==> src/rtl/pipe_mdu.sv <==
// rtl/pipe_mdu.sv - iterative multiply/divide unit with HI/LO registers for a 5-stage pipeline
// One iteration per cycle: shift-add multiply or restoring divide on magnitudes, signs fixed on write-back.
module pipe_mdu #(
  parameter int CNTW = 5
) (
  input  logic        clock,
  input  logic        resetn,
  input  logic        start,
  input  logic [1:0]  eop,
  input  logic [31:0] ea,
  input  logic [31:0] eb,
  input  logic        mthi,
  input  logic        mtlo,
  input  logic        cancel,
  output logic [31:0] hi,
  output logic [31:0] lo,
  output logic        busy,
  output logic        done,
  output logic        dz
);

  typedef enum logic [1:0] {IDLE, MUL, DIV} state_t;

  state_t            state, state_n;
  logic [CNTW-1:0]   cnt;
  logic [31:0]       ph, pl, opb;
  logic              neg_q, neg_r;

  logic              idle, last, divzero, accept, wr_result, mt_ok;
  logic              a_sgn, b_sgn;
  logic [31:0]       a_abs, b_abs;

  assign idle    = (state == IDLE);
  assign last    = (cnt == {CNTW{1'b1}});
  assign divzero = eop[1] & (eb == 32'd0);
  assign accept  = idle & start & ~cancel & ~divzero;
  assign wr_result = ~idle & last & ~cancel;
  assign mt_ok   = idle & ~start & ~cancel;

  // eop[0]=0 selects the signed variants
  assign a_sgn = ~eop[0] & ea[31];
  assign b_sgn = ~eop[0] & eb[31];
  assign a_abs = a_sgn ? (~ea + 32'd1) : ea;
  assign b_abs = b_sgn ? (~eb + 32'd1) : eb;

  // Multiply: ph accumulates the upper half, pl shifts the multiplier out as product bits shift in
  logic [32:0] mul_sum;
  logic [31:0] mul_ph, mul_pl;
  assign mul_sum = {1'b0, ph} + (pl[0] ? {1'b0, opb} : 33'd0);
  assign mul_ph  = mul_sum[32:1];
  assign mul_pl  = {mul_sum[0], pl[31:1]};

  // Divide: ph is the partial remainder, pl shifts dividend bits out and quotient bits in
  logic [32:0] div_sh;
  logic        div_ok;
  logic [31:0] div_ph, div_pl;
  assign div_sh = {ph, pl[31]};
  assign div_ok = (div_sh >= {1'b0, opb});
  assign div_ph = div_ok ? 32'(div_sh - {1'b0, opb}) : div_sh[31:0];
  assign div_pl = {pl[30:0], div_ok};

  logic [31:0] it_ph, it_pl;
  assign it_ph = (state == MUL) ? mul_ph : div_ph;
  assign it_pl = (state == MUL) ? mul_pl : div_pl;

  logic [63:0] prod_s;
  logic [31:0] quo_s, rem_s;
  assign prod_s = neg_q ? (~{mul_ph, mul_pl} + 64'd1) : {mul_ph, mul_pl};
  assign quo_s  = neg_q ? (~div_pl + 32'd1) : div_pl;
  assign rem_s  = neg_r ? (~div_ph + 32'd1) : div_ph;

  always_ff @(posedge clock or negedge resetn) begin
    if (!resetn) state <= IDLE;
    else         state <= state_n;
  end

  always_comb begin
    state_n = state;
    busy    = 1'b0;
    done    = 1'b0;
    dz      = 1'b0;
    case (state)
      IDLE: begin
        if (start && !cancel) begin
          if (divzero) begin
            done = 1'b1;
            dz   = 1'b1;
          end else begin
            busy    = 1'b1;
            state_n = eop[1] ? DIV : MUL;
          end
        end
      end
      MUL, DIV: begin
        if (cancel) begin
          state_n = IDLE;
        end else if (last) begin
          done    = 1'b1;
          state_n = IDLE;
        end else begin
          busy = 1'b1;
        end
      end
      default: state_n = IDLE;
    endcase
    if (!resetn) begin
      busy = 1'b0;
      done = 1'b0;
      dz   = 1'b0;
    end
  end

  always_ff @(posedge clock or negedge resetn) begin
    if (!resetn) begin
      cnt   <= '0;
      ph    <= '0;
      pl    <= '0;
      opb   <= '0;
      neg_q <= 1'b0;
      neg_r <= 1'b0;
      hi    <= '0;
      lo    <= '0;
    end else begin
      if (accept) begin
        cnt   <= '0;
        ph    <= '0;
        pl    <= eop[1] ? a_abs : b_abs;
        opb   <= eop[1] ? b_abs : a_abs;
        neg_q <= a_sgn ^ b_sgn;
        neg_r <= a_sgn;
      end else if (!idle && !cancel) begin
        cnt <= cnt + 1'b1;
        ph  <= it_ph;
        pl  <= it_pl;
      end else if (cancel) begin
        cnt <= '0;
      end

      if (wr_result) begin
        if (state == MUL) begin
          hi <= prod_s[63:32];
          lo <= prod_s[31:0];
        end else begin
          hi <= rem_s;
          lo <= quo_s;
        end
      end else if (mt_ok) begin
        if (mthi) hi <= ea;
        if (mtlo) lo <= ea;
      end
    end
  end

endmodule

==> config.mk <==
export PLATFORM = ihp-sg13g2
export DESIGN_NAME = pipe_mdu
export DESIGN_NICKNAME = d
export VERILOG_FILES = /design/src/rtl/pipe_mdu.sv
export SDC_FILE = /design/constraint.sdc
export NUM_CORES = 1
export LEC_CHECK = 0
export BUFFER_PORTS_ARGS = -buffer_cell sg13g2_buf_4
export CAP_MARGIN = 30
export CORE_ASPECT_RATIO = 0.5
export CORE_MARGIN = 20
export CORE_UTILIZATION = 55
export CTS_CLUSTER_DIAMETER = 150
export DETAILED_ROUTE_END_ITERATION = 8
export PLACE_DENSITY = 0.86
export SLEW_MARGIN = 20
export SYNTH_ARGS = -nofsm -noshare
export SYNTH_HDL_FRONTEND = slang
export SYNTH_SLANG_ARGS = --single-unit
export TNS_END_PERCENT = 1
==> constraint.sdc <==
create_clock -name clock -period 7.79 [get_ports clock]
set_input_delay 0 -clock clock [delete_from_list [all_inputs] [get_ports clock]]
set_output_delay 0 -clock clock [all_outputs]
set_load 0.02 [all_outputs]
==> run_results.csv, run 1 <==
group,metric,value,unit
outcome,status,"complete, but fails checks",
outcome,violations,"max-fanout violations",
grt,grt_pass1_wl,140000,µm
sta,finalClockSkew,8.60,ps
die,n_tap_cell,0,
die,start_util,0.564,
setup_path,crit_arrival,4520,ps
power,cellPowerDensity,104,mW/mm²
power,p_clk_frac,0.321,
power,comb_power_share,0.299,
sta,drv_fanout,1,
route,post-route-drc-count,0,
logic_synthesis,ys_ff_latch,169,
sta,final.setup.tns,0,ps
die,core-area,0.0619,mm²
logic_synthesis,yosys_warnings,1,
route,drt-pass1-iter-count,7,
power,cellLeakagePower,1750,nW
power,p_sw_frac,0.304,
route,wl_metal4,9350,µm
logic_synthesis,netlist_area,0.0349,mm²
setup_path,path_buf_inv,3,
logic_synthesis,synth_area_leader_cell,"dfrbpq_1",
die,die_h,218,µm
clock_network,cts_tree,"done",
route,vias_per_cell,7.16,
sta,tightest_slew,880,ps
grt,grt_pass1_vias,20000,
power,power_frac_seq,0.379,
grt,antenna_found_initial,0,
final_layout,diodes,0,
setup_path,crit_family,"simple AND/OR/NAND/NOR gates",
sta,rsz0062_at_grt,"no",
die,num_rows,46,
sta,fin_crit,4350,ps
clock_network,cts.htree.levels,5,
route,drt-total-wl,92900,µm
die,ios,139,
route,wl_metal2,41700,µm
route,vias,21600,
clock_network,clk_path_buf_depth,3,
logic_synthesis,syn_inst,2907,
setup_path,crit_chain,"buf_1, nor2b_1, o21ai_1, a22oi_1, o21ai_1, a21oi_1, o21ai_1, a21o_1, nand4_1, nand3_1, buf_1, buf_1, nor4_1, or4_1, nor4_1, nand4_1, nor3_1, a21oi_1, xnor2_1, o21ai_1, o21ai_1",
die,die_w,396,µm
final_layout,final_util,0.620,
clock_network,ctsResizeCount,0,
setup_path,slowest_delay,430,ps
setup_path,cp-end-kind,"flip-flop",
logic_synthesis,ys_seq_area_frac,0.237,
sta,hold_viol_final,0,
logic_synthesis,synth_area_leaders,"dfrbpq_1 24%, o21ai_1 9.2%, nand2_1 8.5%",
route,wl_per_cell,30.7,µm
grt,track_usage,0.135,
power,internal_power,2.78,mW
clock_network,cts_buffers,49,
run,cap_violations,0,
setup_path,crit_type,"flip-flop to flip-flop",
final_layout,area_growth,9.86,%
route,top_layer,"Metal5",
sta,fmax,230,MHz
power,vdd_drop_max,2920,µV
final_layout,layout_common_cells,"408 x nand2_1, 355 x o21ai_1, 268 x buf_1",
power,switching_power,1.22,mW
final_layout,final_common_cell,"nand2_1",
logic_synthesis,synth_top_area_share,0.237,
placement,port-buffer-count,138,
power,power,4.00,mW
clock_network,cts-root-buf,"buf_16",
placement,placedCellCount,2931,
placement,gp_congestion,0.567,
grt,grt_overflow,0,
die,dieArea,0.0865,mm²
grt,grt_max_degree,17,
route,drtIter0Drc,2091,
placement,dp_hpwl,73000,µm
sta,finalSetupViolCount,0,
final_layout,instances_no_fill,3023,
clock_network,clock-sinks,169,
logic_synthesis,ys.flop_type,"dfrbpq_1",
sta,post-route-period-util,0.559,
sta,max-slew-margin-rel,0.649,
final_layout,finalNetCount,3088,
logic_synthesis,avgSynthCellArea,12.0,µm²
setup_path,cp_max_fo,8,
clock_network,clock_latency,300,ps
setup_path,cp_common_cell,"o21ai_1",
setup_path,critPathRequiredTime,7960,ps
logic_synthesis,synth_fp_nets,2979,
setup_path,slowest_stage,"nand4_1",
route,ant_nets,0,
clock_network,clkTransAtPathRegs,20,ps
final_layout,layout-drive-gt1-share,0.0678,
route,dr_wl_metal3,41200,µm
setup_path,startpoint_type,"flip-flop",
worst_hold_path,hp-class,"primary input to flip-flop",
sta,drv_slew,0,
logic_synthesis,synth_cell_types,38,
==> state kept, by name, summed over array words and instances (netlist names) <==
signal,cells
neg_q,1
ph,32
cnt,5
state,2
lo,32
opb,32
pl,32
neg_r,1
hi,32
==> final timing paths <==
check                          to  slack, ps  cells after the start    from
min                        hi[22]         40                      4  ea[22]
max                        hi[29]       3440                     21  opb[7]
min reg2reg                cnt[2]        310                      1  cnt[2]
max reg2reg                hi[29]       3440                     21  opb[7]
min in group asynchronous  hi[20]        300                      2  resetn
max in group asynchronous   lo[0]       6170                      7  resetn
==> cell families (layout without fill, tap and decap cells) <==
kind of cell	after synthesis	after routing	synth area share
compound gates	686	686	0.189
buf+inv	497	613	0.114
flops	169	169	0.237
mux	99	99	0.0520
simple gates	1165	1165	0.288
xor+xnor	291	291	0.121
==> worst reg2reg max path, stage delays in order (launching register included) <==
cell,delay (ps)
dfrbpq_1,240
buf_1,220
nor2b_1,130
o21ai_1,110
a22oi_1,100
o21ai_1,120
a21oi_1,100
o21ai_1,280
a21o_1,220
nand4_1,250
nand3_1,240
buf_1,280
buf_1,200
nor4_1,80
or4_1,230
nor4_1,210
nand4_1,430
nor3_1,310
a21oi_1,140
xnor2_1,120
o21ai_1,120
o21ai_1,80
==> stage by stage <==
| stage | hold slack, ps | cell area (µm²) | worst slack (ps) |
|---|---|---|---|
| 3_3_place_gp | 222 | 35600 | 3950 |
| 6_report | 41.9 | 38400 | 3440 |
| 4_1_cts | 0.402 | 38400 | 3680 |
| 5_1_grt | 5.05 | 38400 | 3190 |
| 3_5_place_dp | 220 | 35600 | 3750 |
| 2_1_floorplan | 96.5 | 34900 | 4690 |
==> synth_stat cells (47+ instances only) <==
| cell type | n |
|---|---|
| nor3_1 | 61 |
| and2_1 | 47 |
| nand4_1 | 57 |
| mux2_1 | 98 |
| buf_2 | 57 |
| xor2_1 | 105 |
| nand3_1 | 91 |
| xnor2_1 | 186 |
| dfrbpq_1 | 169 |
| nand2_1 | 408 |
| buf_1 | 283 |
| nor2_1 | 238 |
| nor4_1 | 48 |
| inv_1 | 110 |
| o21ai_1 | 355 |
| a22oi_1 | 64 |
| a21oi_1 | 208 |
==> area by class of cell <==
cell class                 count  area (µm²)
timing repair buffer         440        4500
fill                        3141       23500
inverter                     115         639
clock buffer                  49        2220
clock inverter                 9        49.0
multi-input combinational   2241       22700
sequential                   169        8280
==> timing repair <==
| action | 4_1_cts | 5_1_grt |
|---|---|---|
| endpoints found under the hold margin | 40 | 0 |
| hold buffers | 34 | 0 |
| setup buffers | 0 | 0 |
==> per-layer routing <==
metal,track usage,vias up
Metal1,-,10100
Metal2,0.323,9889
Metal3,0.219,1584
Metal4,0.0121,63
Metal5,0,-
==> power groups by stage <==
stage	combinational, mW	sequential [mW]	clock [mW]
3_3_place_gp	1.12	1.51	0
4_1_cts	1.17	1.51	1.28
6_report	1.20	1.52	1.29
3_5_place_dp	1.14	1.52	0
5_1_grt	1.29	1.53	1.32
2_1_floorplan	0.862	1.46	0
(Power assumes the default switching activity.)
==> run 2: changes to the inputs <==
- PLACE_DENSITY: 0.86 -> 0.88
- clock period: 7.79 -> 3.8 ns (I/O delays scaled with it)
==> run 2 against run 1 <==
The run still ends with max-fanout violations unresolved. Worst setup slack worse by 3300 ps. Final area increased by 1.2%. Combinational power is 110% higher. Register-to-register slack worse by 3300 ps. Global-route usage grew 0.47 points. Worst hold slack got worse by 11 ps. Clock-buffer cell count unchanged. Flip-flop and latch count stayed put. Via count grew 4.0%.
==> run_results.csv, run 2 (synthesis gave the netlist of run 1 again) <==
group,metric,value,unit
sta,tightest_slew,836,ps
power,switching_power,2.55,mW
sta,post-route-period-util,0.970,
final_layout,layout-drive-gt1-share,0.0737,
clock_network,clk_path_buf_depth,3,
sta,fmax,271,MHz
placement,port-buffer-count,138,
clock_network,cts_tree,"done",
clock_network,clock-sinks,169,
die,core-area,0.0619,mm²
clock_network,clkTransAtPathRegs,20,ps
placement,dp_hpwl,73500,µm
final_layout,seq_area,0.00828,mm²
route,wl_per_cell,31.4,µm
setup_path,crit_cells,21,
sta,finalClockSkew,8.99,ps
power,vdd_drop_max,3980,µV
setup_path,r2r_slack,110,ps
final_layout,multiInputGateArea,0.0227,mm²
grt,grt_max_degree,17,
route,vias,22500,
setup_path,slowest_stage,"or4_1",
sta,drv_fanout,1,
outcome,status,"complete, but fails checks",
final_layout,diodes,0,
grt,antenna_found_initial,0,
clock_network,cts-root-buf,"buf_16",
power,p_sw_frac,0.308,
setup_path,cp_max_fo,6,
grt,track_usage,0.140,
final_layout,finalNetCount,3146,
setup_path,path_buf_inv,3,
die,dieArea,0.0865,mm²
placement,placedCellCount,2971,
final_layout,final_util,0.627,
run,cap_violations,0,
clock_network,clock_latency,300,ps
sta,drv_slew,0,
power,cellPowerDensity,213,mW/mm²
route,drt-total-wl,96700,µm
route,drt-pass1-iter-count,5,
setup_path,cp-end-kind,"flip-flop",
setup_path,startpoint_type,"flip-flop",
die,start_util,0.564,
sta,max-slew-margin-rel,0.667,
power,internal_power,5.73,mW
sta,finalSetupViolCount,0,
die,die_w,396,µm
setup_path,crit_chain,"or4_1, or4_1, or4_1, nor2_2, nand4_1, nor4_2, nand2_2, o21ai_1, buf_2, nand4_1, buf_2, nor4_2, o21ai_1, o21ai_1, nand4_1, buf_4, a21oi_2, nand3b_1, nand3_1, nand3_1, a22oi_1",
sta,fin_crit,3690,ps
power,cellLeakagePower,1740,nW
grt,grt_pass1_vias,20300,
sta,fin_hold_ws,30.7,ps
route,post-route-drc-count,0,
die,die_h,218,µm
worst_hold_path,hold_depth,4,
outcome,violations,"max-fanout violations",
worst_hold_path,hp-class,"primary input to flip-flop",
sta,hold_viol_final,0,
power,p_clk_frac,0.318,
die,num_rows,46,
final_layout,area_growth,11.1,%
placement,gp_congestion,0.572,
final_layout,final_common_cell,"nand2_1",
clock_network,cts_buffers,49,
setup_path,slowest_delay,310,ps
route,ant_nets,0,
final_layout,layout_common_cells,"408 x nand2_1, 355 x o21ai_1, 320 x buf_1",
setup_path,crit_type,"flip-flop to flip-flop",
power,power_frac_seq,0.376,
route,vias_per_cell,7.30,
final_layout,nFillCells,3040,
power,comb_power_share,0.306,
grt,grt_overflow,0,
setup_path,critPathRequiredTime,3960,ps
grt,grt_pass1_wl,145000,µm
route,drtIter0Drc,2288,
setup_path,reg2reg_depth,21,
die,ios,139,
setup_path,crit_arrival,3850,ps
die,n_tap_cell,0,
clock_network,cts.htree.levels,5,
final_layout,instances_no_fill,3081,
setup_path,crit_family,"simple AND/OR/NAND/NOR gates",
power,power,8.28,mW
## run 2: tightest hold or removal path, delay by kind of cell
kind | cells | cell delay [ps]
and+or+nand+nor | 1 | 40
buffers and inverters | 1 | 80
muxes | 1 | 120
AOI/OAI and AO/OA | 1 | 40
## run 2: area by class of cell
type,count,share of cell area
flip-flops and latches,169,0.213
clock inverters,9,0.00126
clock buffers,49,0.0572
inverters,115,0.0165
multi-input cells,2241,0.586
repair buffers,498,0.126
## run 2: per-stage QoR
stage	setup WS, ps	setup TNS (ps)	area (µm²)
floorplan	696	0	34900
global placement	15.0	0	35900
detailed placement	-78.9	-117	35900
CTS	71.2	0	38600
global route	-18.5	-18.5	38800
finish	114	0	38800
## run 2: worst paths after layout
kind,start,end
min in group asynchronous,resetn,ph[20]
worst min register to register,cnt[4],cnt[4]
max in group asynchronous,resetn,hi[3]
worst max-delay path,pl[11],hi[31]
worst max register to register,pl[11],hi[31]
worst min-delay path,ea[27],lo[27]
## run 2: repair_timing
action | in CTS | in global routing
setup buffers | 4 | 23
gates resized for setup | 0 | 10
pin swaps | 2 | 17
endpoints found under the setup margin | 3 | 22
gates cloned | 0 | 0
hold buffers | 25 | 0
hold endpoints to repair | 34 | 0
## run 2: power by group through the flow
stage / Sequential [mW] / Combinational, mW / Clock (mW)
floorplan: 3.00 / 1.77 / 0
global placement: 3.09 / 2.31 / 0
detailed placement: 3.11 / 2.37 / 0
CTS: 3.10 / 2.44 / 2.61
global route: 3.14 / 2.72 / 2.70
finish: 3.11 / 2.54 / 2.64
## run 2: layer usage
layer	GRT usage	wire, µm	up-vias
Metal1	-	-	10200
Metal2	0.337	42000	10300
Metal3	0.217	41700	1910
Metal4	0.0171	12000	95
Metal5	0.00300	1010	-
